--- src/rtl/psram_pkg.sv ---
// Shared types and width constants for the PSRAM transfer path.
// Used by the arbiter front-end and its round-robin picker.
package psram_pkg;

    localparam int ADDR_W = 32;
    localparam int DATA_W = 32;
    localparam int RECY_W = 8;

    localparam logic OWN_CFG = 1'b0;
    localparam logic OWN_BUS = 1'b1;

    typedef enum logic [1:0] {
        ST_IDLE    = 2'd0,
        ST_BUSY    = 2'd1,
        ST_RECOVER = 2'd2
    } state_t;

endpackage

--- src/rtl/psram_rr_arb2.sv ---
// Two-way round-robin picker; the favoured side flips only when a
// grant is actually accepted.
module psram_rr_arb2 (
    input  logic       clk,
    input  logic       rst_n,
    input  logic [1:0] req,
    input  logic       accept,
    output logic [1:0] grant
);

    // 0: cfg wins a tie, 1: bus wins a tie
    logic pri;

    always_comb begin
        grant = 2'b00;
        unique case (req)
            2'b01:   grant = 2'b01;
            2'b10:   grant = 2'b10;
            2'b11:   grant = pri ? 2'b10 : 2'b01;
            default: grant = 2'b00;
        endcase
    end

    always_ff @(posedge clk or negedge rst_n) begin
        if (!rst_n) begin
            pri <= 1'b0;
        end else if (accept && (grant != 2'b00)) begin
            pri <= grant[0];
        end
    end

endmodule

--- src/rtl/psram_xfer_arb.sv ---
// Arbitrates config and AXI-side requesters onto the single psram_core
// transfer port, with a programmable recovery gap after every transfer.
module psram_xfer_arb
    import psram_pkg::*;
#(
    parameter int ADDR_WIDTH = ADDR_W,
    parameter int DATA_WIDTH = DATA_W
) (
    input  logic                    clk_i,
    input  logic                    rst_n_i,
    input  logic                    en_i,
    input  logic [RECY_W-1:0]       recy_i,

    input  logic                    cfg_valid_i,
    output logic                    cfg_ready_o,
    input  logic                    cfg_rdwr_i,
    input  logic [ADDR_WIDTH-1:0]   cfg_addr_i,
    input  logic [DATA_WIDTH-1:0]   cfg_wdata_i,
    input  logic [DATA_WIDTH/8-1:0] cfg_wmask_i,

    input  logic                    bus_valid_i,
    output logic                    bus_ready_o,
    input  logic                    bus_rdwr_i,
    input  logic [ADDR_WIDTH-1:0]   bus_addr_i,
    input  logic [DATA_WIDTH-1:0]   bus_wdata_i,
    input  logic [DATA_WIDTH/8-1:0] bus_wmask_i,

    output logic                    cfg_rsp_valid_o,
    output logic                    bus_rsp_valid_o,
    output logic [DATA_WIDTH-1:0]   rsp_rdata_o,

    output logic                    xfer_valid_o,
    output logic                    xfer_rdwr_o,
    output logic [ADDR_WIDTH-1:0]   xfer_addr_o,
    output logic [DATA_WIDTH-1:0]   xfer_wdata_o,
    output logic [DATA_WIDTH/8-1:0] xfer_wmask_o,
    input  logic                    xfer_ready_i,
    input  logic [DATA_WIDTH-1:0]   xfer_rdata_i,

    output logic                    busy_o,
    output logic                    owner_o
);

    state_t            state;
    state_t            state_nxt;
    logic [RECY_W-1:0] cnt;
    logic [RECY_W-1:0] cnt_nxt;
    logic [1:0]        req;
    logic [1:0]        grant;
    logic              accept;
    logic              done;

    assign req = {bus_valid_i, cfg_valid_i};

    // Grants are only offered from IDLE while enabled and out of reset
    assign accept = rst_n_i && en_i && (state == ST_IDLE) && (req != 2'b00);
    assign done   = (state == ST_BUSY) && xfer_ready_i;

    assign cfg_ready_o  = accept && grant[0];
    assign bus_ready_o  = accept && grant[1];
    assign xfer_valid_o = (state == ST_BUSY);
    assign busy_o       = (state != ST_IDLE);

    psram_rr_arb2 u_rr (
        .clk    (clk_i),
        .rst_n  (rst_n_i),
        .req    (req),
        .accept (accept),
        .grant  (grant)
    );

    always_ff @(posedge clk_i or negedge rst_n_i) begin
        if (!rst_n_i) begin
            state <= ST_IDLE;
            cnt   <= '0;
        end else begin
            state <= state_nxt;
            cnt   <= cnt_nxt;
        end
    end

    always_comb begin
        state_nxt = state;
        cnt_nxt   = cnt;
        unique case (state)
            ST_IDLE: begin
                if (accept) begin
                    state_nxt = ST_BUSY;
                end
            end
            ST_BUSY: begin
                // recy_i is looked at only here, so later edits can't
                // stretch or cut an ongoing recovery
                if (xfer_ready_i) begin
                    if (recy_i != '0) begin
                        state_nxt = ST_RECOVER;
                        cnt_nxt   = recy_i;
                    end else begin
                        state_nxt = ST_IDLE;
                    end
                end
            end
            ST_RECOVER: begin
                cnt_nxt = cnt - 1'b1;
                if (cnt <= 1) begin
                    state_nxt = ST_IDLE;
                end
            end
            default: begin
                state_nxt = ST_IDLE;
                cnt_nxt   = '0;
            end
        endcase
    end

    always_ff @(posedge clk_i or negedge rst_n_i) begin
        if (!rst_n_i) begin
            owner_o      <= OWN_CFG;
            xfer_rdwr_o  <= 1'b0;
            xfer_addr_o  <= '0;
            xfer_wdata_o <= '0;
            xfer_wmask_o <= '0;
        end else if (accept) begin
            owner_o <= grant[1];
            if (grant[1]) begin
                xfer_rdwr_o  <= bus_rdwr_i;
                xfer_addr_o  <= bus_addr_i;
                xfer_wdata_o <= bus_wdata_i;
                xfer_wmask_o <= bus_wmask_i;
            end else begin
                xfer_rdwr_o  <= cfg_rdwr_i;
                xfer_addr_o  <= cfg_addr_i;
                xfer_wdata_o <= cfg_wdata_i;
                xfer_wmask_o <= cfg_wmask_i;
            end
        end
    end

    always_ff @(posedge clk_i or negedge rst_n_i) begin
        if (!rst_n_i) begin
            cfg_rsp_valid_o <= 1'b0;
            bus_rsp_valid_o <= 1'b0;
            rsp_rdata_o     <= '0;
        end else begin
            cfg_rsp_valid_o <= done && (owner_o == OWN_CFG);
            bus_rsp_valid_o <= done && (owner_o == OWN_BUS);
            if (done) begin
                rsp_rdata_o <= xfer_rdwr_o ? xfer_rdata_i : '0;
            end
        end
    end

endmodule

--- config.mk ---
export PLATFORM = asap7
export DESIGN_NAME = psram_xfer_arb
export DESIGN_NICKNAME = d
export VERILOG_FILES = /design/src/rtl/psram_pkg.sv /design/src/rtl/psram_rr_arb2.sv /design/src/rtl/psram_xfer_arb.sv
export SDC_FILE = /design/constraint.sdc
export NUM_CORES = 1
export LEC_CHECK = 0
export BUFFER_PORTS_ARGS = -buffer_cell BUFx2_ASAP7_75t_R
export CORE_MARGIN = 1
export CORE_UTILIZATION = 35
export CORNER = BC
export CTS_CLUSTER_DIAMETER = 8
export CTS_CLUSTER_SIZE = 12
export DETAILED_ROUTE_END_ITERATION = 8
export PLACE_DENSITY = 0.58
export SLEW_MARGIN = 30
export SYNTH_ARGS = -nofsm -noshare
export SYNTH_HDL_FRONTEND = slang
export SYNTH_SLANG_ARGS = --single-unit
--- constraint.sdc ---
# times in ps, capacitances in fF
create_clock -name clk_i -period 218 [get_ports clk_i]
set_clock_uncertainty 5 [all_clocks]
set_input_delay 0 -clock clk_i [delete_from_list [all_inputs] [get_ports clk_i]]
set_output_delay 0 -clock clk_i [all_outputs]
set_load 2 [all_outputs]
---- Yosys cells after proc, flatten, opt, wreduce, memory -nomap -nowiden ----
Index checks and enable logic that the tools add are counted.
W data, S select, Z words.
storage, ports and cells
  bits in registers ....................... 115
  bits of input ports ..................... 184
operators by class
  reduce and logical (&&, ||, !) cells .... 16
  multiplexer cells ....................... 15
  bitwise gates (word level) .............. 2
  equality and inequality tests ........... 9
  $add $sub $neg .......................... 1
  magnitude comparators ................... 1
operator list
  cell                   number
  $mux W32               3
  $pmux W8 S3            1
  $mux W8                2
  $pmux W2 S3            2
  $mux W2                5
  $logic_and A1 B1 Y1    9
  $le A8 B1 Y1 const B   1
  $reduce_bool A8 Y1     1
  $sub A8 B1 Y8 const B  1
  $eq A2 B2 Y1 const B   3
  $reduce_and A3 Y1      2
  $reduce_bool A2 Y1     3
  $eq A2 B1 Y1 const B   2
  $mux W4                1
  $ne A2 B1 Y1 const B   2
  $ne A2 B2 Y1 const B   2
  $logic_not A2 Y1       1
  $not A1 Y1             2
  $mux W1                1

---- Depth between registers and ports, before layout ----
Gate-level depths: netlist (run 1).
  depth in word-level cells ............... 5
  depth in mapped cells ................... 7

---- By module ----
Synthesis (run 1) repeated with hierarchy kept, for this count alone.
unflattened totals
  cells, all modules ...................... 687
  area total of the unflattened synthesis .. 90.819 um^2
by module, submodules not included
  module          instances  area each (um^2)  cells an instance
  psram_xfer_arb  1          89.842            679
  psram_rr_arb2   1          0.977             8

---- Worst setup path before layout (run 1) ----
Ideal clock, no wire load.
  path kind ............................... reg2reg
  start ................................... reg state[0]
  end ..................................... reg xfer_wdata_o[0]
  arrival time ............................ 173.1 ps
  slack ................................... 25.2 ps
  cell stages (with the launch flop) ...... 7
  cells stage by stage .................... DFFASRHQNx1 > AND4x1 > OAI21x1 > BUFx3 > BUFx4f > NAND2x1 > OA31x2
between the ends
  word-level cells in the longest chain between the ends .. 3
RTL lines
  element                           RTL line               RTL
  from (decl)                       psram_xfer_arb.sv:44   state_t state;
  from (signal assigned)            psram_xfer_arb.sv:77   state <= state_nxt;
  $logic_not A2 Y1                  psram_xfer_arb.sv:56   assign accept = rst_n_i && en_i && (state == ST_IDLE) && (req != 2'b00);
  $logic_and A1 B1 Y1 (2 in a row)  psram_xfer_arb.sv:56
  to (signal assigned)              psram_xfer_arb.sv:128  xfer_wdata_o <= bus_wdata_i;
  to (signal assigned)              psram_xfer_arb.sv:133  xfer_wdata_o <= cfg_wdata_i;
  to (decl)                         psram_xfer_arb.sv:35   output logic [DATA_WIDTH-1:0] xfer_wdata_o,
Every way passes these cells.
A chain may end at the register's enable or synchronous reset.

---- Final worst setup path (run 1) ----
  start ................................... reg state[0]
  end ..................................... out bus_ready_o
between the ends
  word-level cells in the longest chain between the ends .. 4
RTL lines
  element                           RTL line              RTL
  $logic_not A2 Y1                  psram_xfer_arb.sv:56
  $logic_and A1 B1 Y1 (2 in a row)  psram_xfer_arb.sv:56
  $logic_and A1 B1 Y1               psram_xfer_arb.sv:60  assign bus_ready_o = accept && grant[1];
  to (decl)                         psram_xfer_arb.sv:22  output logic bus_ready_o,
Every way passes these cells.

==> out/metrics.yaml, run 1 <==
synth_commonest_cells: "143 x AND2x2, 117 x INVx1, 115 x DFFASRHQNx1, 72 x NAND2x1, 69 x OA31x2"
area_delta_synth_final_pct: 77.7
violations: "hold timing"
clock-sinks: 115
synthTopCellsByArea: "DFFASRHQNx1 45%, OA31x2 16%, AND2x2 13%"
antenna_left: 0
htree_num_levels: 4
cts.reportedPaths.clkPinSlew_ps: 11
use_m2_pct: 20.5
synth_most_common_cell: "AND2x2"
die_area_um2: 346
fin_crit_ps: 213
synth_warnings: 1
grt_pass1_vias: 8353
r2r-start: "state[0]$_DFFE_PN0P_"
grt_pass1_wl_um: 4160
worst-path-max-fanout: 3
rows: 61
synth_top_area_cell: "DFFASRHQNx1"
power_density_nw_per_um2: 29300
critPathRequiredTime_ps: 213
synth_area_per_cell_um2: 0.144
vias: 10062
use_m4_pct: 6.54
hold_ws_ps: -38.8
ys_ff_latch: 115
synthArstFlopShare_pct: 100
cp-start-kind: "flip-flop"
first_pass_iters: 4
final_cells: 1747
place_inst: 1172
netlist_instances: 671
setup_viol: 0
hp-class: "input port to flip-flop"
drive_gt1_share_pct: 68.1
final_area_um2: 172
syn_area_um2: 96.5
die_h_um: 18.6
gp_congestion: 0.578
routed_wl_um: 3100
critical_path_class: "flip-flop to primary output"
slew-limit-headroom_pct: 48.5
placed_area_um2: 125
cts_buffers: 17
ff2ff_setup_slack_ps: 6
cts_tree: "built"
nFillCells: 1349
reg2regPathDepth: 8
initial_core_util_pct: 35.4
numPortBuffers: 291
gr-total-overflow: 0
status: "complete, but fails checks"
hold_start: "cfg_addr_i[16]"
cap_violations: 0
synth.distinct_cells: 25
wl_per_cell_um: 1.78
worstMarginPinSlew_ps: 165
dpl.hpwl_um: 1810
peakVddDrop_mv: 13.5
fin_crit_sh_pct: 97.7
cts_root_buf: "BUFx4"
finalHoldViolations: 37
r2r-end: "xfer_wmask_o[1]$_DFFE_PN0P_"
drc: 0
synth_seq_area_share_pct: 45.2
rsz0062_at_grt: "yes"
clock_path_buffers: 2
initialDrtViolationCount: 132
clock.fmax_ghz: 4.70
clk_latency_ps: 61
grt_start_max_net_pins: 70
use_m3_pct: 16.5
arrival_ps: 208
min_delay_worst_endpoint: "xfer_addr_o[16]$_DFFE_PN0P_"
synth-main-ff-cell: "DFFASRHQNx1"
grt_busiest_layer: "M2"
maxSlewViolCount: 0
diodes: 0
die-width_um: 18.6
final_nets: 1797
ios: 292
crit_path_end_kind: "primary output"
grtUsageTotal_pct: 9.46
core-area_um2: 273
holdPathStages: 3
drt-vias-per-instance: 5.76
yosysTopAreaCellShare_pct: 45.2
p_leak_nw: 95.8
where the power goes:
group | internal [mW] | switching [mW]
clock network | 0.574 | 0.357
logic | 1.45 | 1.08
registers | 1.31 | 0.266
total | 3.33 | 1.70
layout make-up:
cell class              instances  area (µm²)  share of cell area, %
repair buffers                849        64.1                   37.3
clock buffers                  24        4.45                   2.59
multi-input cells             398        45.2                   26.3
flip-flops and latches        115        43.6                   25.4
clock inverters                 7       0.569                  0.331
well taps                     122        3.56                   2.07
tie cells                     115        5.03                   2.93
inverters                     117        5.13                   2.99
sequential cells by signal, indices dropped and copies added, names as in the netlist:
name / flops
xfer_rdwr_o: 1
bus_rsp_valid_o: 1
xfer_wmask_o: 4
cfg_rsp_valid_o: 1
state: 2
xfer_wdata_o: 32
rsp_rdata_o: 32
xfer_addr_o: 32
owner_o: 1
cnt: 8
u_rr.pri: 1
critical path, cell delays in order, from the launching register on:
cell and delay, ps:
DFFASRHQNx1 42, AND4x1 31, OAI21x1 14, BUFx3 18, BUFx24 19, NOR2x2 7
BUFx6f 12
cell usage in the layout, fill, tap and decap left out, types with 3 or more instances in the layout:
master       netlist  routed
AOI21x1            3       3
DFFASRHQNx1      115     115
INVx3              0       4
AND2x2           143     143
AO32x1             9       9
OR3x1              3       3
OA21x2             4       4
NAND2x1           72      66
AO21x1            39      39
BUFx2             35     826
TIEHIx1            1     115
AND3x1            36      36
BUFx10             0      16
BUFx16f            0       3
NAND2x2            0       6
BUFx3              3      13
BUFx6f             0       7
INVx1            117     116
AND4x1             6       5
BUFx8              0       4
OA31x2            69      69
through the flow:
step	setup slack [ps]	power, mW	setup TNS [ps]	utilization (%)
after floorplan	25.2	2.92	0	-
after global placement	24.5	3.54	0	45.9
after detailed placement	22.5	3.54	0	45.9
after CTS	1.94	4.76	0	54.5
after global routing	-4.33	5.20	-15.2	62.8
final	5.03	5.03	0	62.8
routing by layer:
layer  up-vias  routed length (µm)
M4         156                 492
M6           0                   0
M3         778                1460
M1        3916                   -
M5           0                 137
M2        5212                1020
M7           -                   0
cell families (layout without fill, tap and decap cells):
family                 count (synthesis)  count (layout)  synth area share (%)
AND/OR/NAND/NOR                      267             267                  24.3
buffers and inverters                157             997                  8.46
other                                  1             115                0.0453
AO/OA/AOI/OAI                        131             131                  22.0
flip-flops                           115             115                  45.2
worst max path at each step:
stage	start	end	slack (ps)	cells after the start
4_1_cts	state[0]$_DFFE_PN0P_	bus_ready_o	2	5
6_report	state[0]$_DFFE_PN0P_	bus_ready_o	5	6
5_1_grt	state[0]$_DFFE_PN0P_	bus_ready_o	-4	6
2_1_floorplan	state[0]$_DFFE_PN0P_	xfer_wdata_o[0]$_DFFE_PN0P_	25	6
3_3_place_gp	state[0]$_DFFE_PN0P_	xfer_wdata_o[15]$_DFFE_PN0P_	25	5
3_5_place_dp	state[1]$_DFFE_PN0P_	xfer_wdata_o[11]$_DFFE_PN0P_	23	5
repair_timing:
action | CTS | global route
pin swaps | 1 | 3
hold endpoints to repair | 230 | 197
cloned | 2 | 1
endpoints found under the setup margin | 1 | 28
resized for setup | 0 | 12
hold buffers | 242 | 293
setup buffers | 2 | 4
(Power assumes the default switching activity.)
==> run 2, diff against run 1 <==
CORE_UTILIZATION = 45   (was 35)
PLACE_DENSITY = 0.72   (was 0.58)
SLEW_MARGIN = unset   (was 30)
==> out/metrics.yaml, run 2 (synthesized netlist as in run 1, its figures left out) <==
first_pass_iters: 4
grtUsageTotal_pct: 11.8
cap_violations: 0
finalHoldViolations: 49
cts.reportedPaths.clkPinSlew_ps: 12
crit_chain: "AND4x1 -> OAI21x1 -> BUFx3 -> BUFx24 -> NAND2x1 -> OA31x2"
final_cells: 1718
gp_congestion: 0.567
worst-path-max-fanout: 64
arrival_ps: 283
r2r-start: "state[0]$_DFFE_PN0P_"
final_common_cell: "BUFx2"
drive_gt1_share_pct: 67.5
path_buf_inv: 2
cts_root_buf: "BUFx4"
cts_tree: "built"
gr-total-overflow: 0
dpl.hpwl_um: 1750
initialDrtViolationCount: 142
slew-limit-headroom_pct: 52.6
numPortBuffers: 291
antenna_left: 0
clock.fmax_ghz: 4.12
vias: 10575
maxSlewViolCount: 0
crit_path_end_kind: "flip-flop"
ios: 292
rows: 53
cp-start-kind: "flip-flop"
area_delta_synth_final_pct: 75.0
grt_start_max_net_pins: 116
hold_start: "bus_wdata_i[7]"
core-area_um2: 209
setup_slack_ps: -24.4
cts_buffers: 17
final_nets: 1783
violations: "hold timing, setup timing"
power_density_nw_per_um2: 30000
hold_ws_ps: -39.1
initial_core_util_pct: 46.3
htree_num_levels: 4
diodes: 0
min_delay_worst_endpoint: "xfer_wdata_o[7]$_DFFE_PN0P_"
clk_latency_ps: 61
reg2regPathDepth: 6
place_inst: 1155
fin_crit_sh_pct: 111
status: "complete, but fails checks"
crit_family: "simple AND/OR/NAND/NOR gates"
largestRegisters: "rsp_rdata_o (32), xfer_addr_o (32), xfer_wdata_o (32)"
hp-class: "input port to flip-flop"
die_area_um2: 277
p_leak_nw: 92.1
wl_per_cell_um: 2.08
setup_viol: 26
critical_path_class: "flip-flop to flip-flop"
critPathRequiredTime_ps: 259
layout_common_cells: "821 x BUFx2, 143 x AND2x2, 116 x INVx1, 115 x DFFASRHQNx1, 115 x TIEHIx1"
peakVddDrop_mv: 10.2
worstMarginPinSlew_ps: 152
die-width_um: 16.6
clock_path_buffers: 2
routed_wl_um: 3570
crit_slowest_cell: "DFFASRHQNx1"
grt_pass1_vias: 8406
clock-sinks: 115
r2r-end: "xfer_addr_o[6]$_DFFE_PN0P_"
finalPower_mw: 5.07
die_h_um: 16.6
drt-vias-per-instance: 6.16
drc: 0
holdPathStages: 3
grt_pass1_wl_um: 4200
cpPeakStageDelay_ps: 43
fin_crit_ps: 242
ff2ff_setup_slack_ps: -24
## run 2: final cells by class
cell class                 count  area [µm²]
fill                         752        39.7
clock inverter                 6       0.452
inverter                     117        5.13
multi-input combinational    398        44.8
tie                          115        5.03
tap                          106        3.09
sequential                   115        43.6
timing repair buffer         835        61.9
clock buffer                  26        4.97
## run 2: metal layers
layer | routed length, µm | vias to the layer above | track usage, %
M7 | 0 | - | 0
M4 | 549 | 189 | 7.03
M5 | 177 | 6 | 5.29
M6 | 2 | 0 | 0
M1 | - | 3889 | -
M3 | 1820 | 986 | 22.4
M2 | 1020 | 5505 | 23.9
## run 2: what timing repair did
| action | 4_1_cts | 5_1_grt |
|---|---|---|
| endpoints found under the setup margin | 1 | 39 |
| cloned | 2 | 0 |
| setup buffers | 1 | 0 |
| gates resized for setup | 3 | 3 |
| hold buffers | 240 | 288 |
| endpoints found under the hold margin | 230 | 196 |
## run 2: report_power, final
part / switching (mW) / internal (mW) / leakage, nW / total [mW]
sequential: 0.280 / 1.31 / 13.5 / 1.59
clock: 0.357 / 0.641 / 4.97 / 0.998
combinational: 1.11 / 1.37 / 73.6 / 2.48
## run 2: worst max-delay path by stage
stage | startpoint | to | slack, ps | depth (start not counted)
after floorplan | state[0]$_DFFE_PN0P_ | xfer_wdata_o[0]$_DFFE_PN0P_ | 25 | 6
after global placement | state[0]$_DFFE_PN0P_ | xfer_wdata_o[12]$_DFFE_PN0P_ | 29 | 5
after detailed placement | state[0]$_DFFE_PN0P_ | xfer_wdata_o[19]$_DFFE_PN0P_ | 27 | 5
after CTS | state[1]$_DFFE_PN0P_ | cnt[6]$_DFFE_PN0P_ | 7 | 7
after global routing | state[0]$_DFFE_PN0P_ | xfer_addr_o[6]$_DFFE_PN0P_ | -16 | 6
final | state[0]$_DFFE_PN0P_ | xfer_addr_o[6]$_DFFE_PN0P_ | -24 | 6
## run 2: worst min-delay path, stage by stage
cell    delay (ps)
BUFx2           11
AND2x2          14
OA31x2          15
## run 2: metrics by stage
stage	setup TNS [ps]	hold WS (ps)	utilization, %	cell area (µm²)	setup WS (ps)
5_1_grt	-116	-40.2	81.0	169	-15.9
6_report	-309	-39.1	81.0	169	-24.4
4_1_cts	0	-40.6	70.9	148	7.05
2_1_floorplan	0	-21.9	-	102	25.2
3_5_place_dp	0	18.8	59.7	125	26.8
3_3_place_gp	0	18.3	59.7	125	28.9
==> run 3, diff against run 2 <==
ABC_AREA = 1   (was unset)
CTS_BUF_LIST = BUFx4_ASAP7_75t_R BUFx8_ASAP7_75t_R   (was unset)
HOLD_SLACK_MARGIN = 5.0   (was unset)
==> out/metrics.yaml, run 3 <==
status: "complete, but fails checks"
violations: "hold timing, setup timing"
final_area_um2: 168
diodes: 0
die_h_um: 16.5
fin_util_pct: 81.3
finalPower_mw: 4.65
synth_top_area_cell: "DFFASRHQNx1"
gp_congestion: 0.566
vias: 10709
cpPeakStageDelay_ps: 42
synth-main-ff-cell: "DFFASRHQNx1"
routed_wl_um: 3510
placed_area_um2: 123
core-area_um2: 207
synth_warnings: 1
grt_start_max_net_pins: 116
worstMarginPinSlew_ps: 200
antenna_left: 0
crit_slowest_cell: "DFFASRHQNx1"
die_area_um2: 274
critPathRequiredTime_ps: 213
numPortBuffers: 291
synthArstFlopShare_pct: 100
cts_tree: "built"
gr-total-overflow: 0
final_nets: 1841
initialDrtViolationCount: 231
path_buf_inv: 4
first_pass_iters: 4
slew-limit-headroom_pct: 37.6
arrival_ps: 218
cts.reportedPaths.clkPinSlew_ps: 13
layout_common_cells: "837 x BUFx2, 143 x OAI21x1, 138 x AND2x2, 120 x INVx1"
crit_chain: "AO21x2 -> INVx2 -> BUFx10 -> NAND2x1 -> INVx1 -> BUFx2"
nFillCells: 804
hp-class: "input port to flip-flop"
initial_core_util_pct: 46.0
netlist_instances: 703
setup_viol: 1
cp-start-kind: "flip-flop"
clk_latency_ps: 59
worst-path-max-fanout: 54
ff_latch_area_um2: 43.6
cts_root_buf: "BUFx4"
drc: 0
crit_family: "buffers and inverters"
place_inst: 1194
synth_commonest_cells: "143 x OAI21x1, 138 x AND2x2, 121 x INVx1, 115 x DFFASRHQNx1, 41 x AND3x1"
setup_tns_ps: -5.11
final_cells: 1776
final_common_cell: "BUFx2"
synth_most_common_cell: "OAI21x1"
ys_ff_latch: 115
syn_area_um2: 95.2
grt_pass1_wl_um: 4310
grt_pass1_vias: 8623
rows: 53
synthTopCellsByArea: "DFFASRHQNx1 46%, OAI21x1 18%, AND2x2 13%"
largestRegisters: "rsp_rdata_o (32), xfer_addr_o (32), xfer_wdata_o (32)"
die-width_um: 16.5
peakVddDrop_mv: 10.3
hold_ws_ps: -37.8
fin_crit_sh_pct: 102
area_delta_synth_final_pct: 76.9
wl_per_cell_um: 1.97
htree_num_levels: 4
power_density_nw_per_um2: 27600
grtUsageTotal_pct: 12.2
setup_slack_ps: -5.11
cts_buffers: 17
maxSlewViolCount: 0
clock.fmax_ghz: 4.48
synth_seq_area_share_pct: 45.8
synth.distinct_cells: 24
crit_path_end_kind: "primary output"
drt-vias-per-instance: 6.03
fin_crit_ps: 223
cap_violations: 0
ios: 292
multi_input_area_um2: 42.6
clock-sinks: 115
finalHoldViolations: 33
clock_path_buffers: 2
pre_cts_ws_ps: 27.4
dpl.hpwl_um: 1800
drive_gt1_share_pct: 62.7
synth_area_per_cell_um2: 0.135
critical_path_class: "flip-flop to primary output"
yosysTopAreaCellShare_pct: 45.8
p_leak_nw: 93.7
run 3: power by group:
group / switching [mW] / internal [mW] / total [mW] / leakage [nW]
sequential: 0.268 / 1.23 / 1.50 / 12.7
combinational: 1.17 / 1.18 / 2.35 / 77.3
clock: 0.389 / 0.405 / 0.795 / 3.62
run 3: final cells by class:
cell class                 instances  area share (%)
tap                              106            1.84
sequential                       115            25.9
clock buffer                      18            1.83
inverter                         122            3.19
multi-input combinational        424            25.3
clock inverter                    14           0.996
tie                              115            2.99
timing repair buffer             862            37.9
run 3: final timing paths:
path,start,to,slack [ps],cells after the start
min in group asynchronous,rst_n_i,xfer_addr_o[29]$_DFFE_PN0P_,3,6
worst min register to register,xfer_wdata_o[12]$_DFFE_PN0P_,xfer_wdata_o[12]$_DFFE_PN0P_,33,1
worst min-delay path,cfg_wdata_i[19],xfer_wdata_o[19]$_DFFE_PN0P_,-38,4
max in group asynchronous,rst_n_i,xfer_addr_o[17]$_DFFE_PN0P_,121,7
worst max register to register,u_rr.pri$_DFFE_PN0P_,xfer_addr_o[3]$_DFFE_PN0P_,4,9
worst max-delay path,u_rr.pri$_DFFE_PN0P_,bus_ready_o,-5,6
run 3: logic make-up (layout without fill, tap and decap cells):
group,count (synthesis),after routing,synth area share (%)
XOR/XNOR,4,4,0.674
AND/OR/NAND/NOR,218,218,20.5
flip-flops,115,115,45.8
buffers and inverters,163,1016,9.44
other,1,115,0.0460
AO/OA/AOI/OAI,202,202,23.5
run 3: metal layers:
| metal | vias to the layer above | GRT usage (%) | routed length (µm) |
|---|---|---|---|
| M7 | - | 0 | 0 |
| M4 | 229 | 6.13 | 451 |
| M1 | 3997 | - | - |
| M2 | 5508 | 23.9 | 984 |
| M3 | 975 | 24.7 | 1840 |
| M6 | 0 | 0 | 0 |
| M5 | 0 | 5.24 | 229 |
run 3: worst min-delay path, delay by kind of cell:
kind / cells / cell delay, ps
AO/OA/AOI/OAI: 2 / 14
buffers and inverters: 1 / 10
AND/OR/NAND/NOR: 1 / 13
run 3: what timing repair did:
| item | CTS | global route |
|---|---|---|
| cloned | 0 | 0 |
| setup buffers | 2 | 2 |
| resized for setup | 0 | 3 |
| hold buffers | 248 | 298 |
| setup endpoints to repair | 2 | 5 |
| hold endpoints to repair | 229 | 199 |
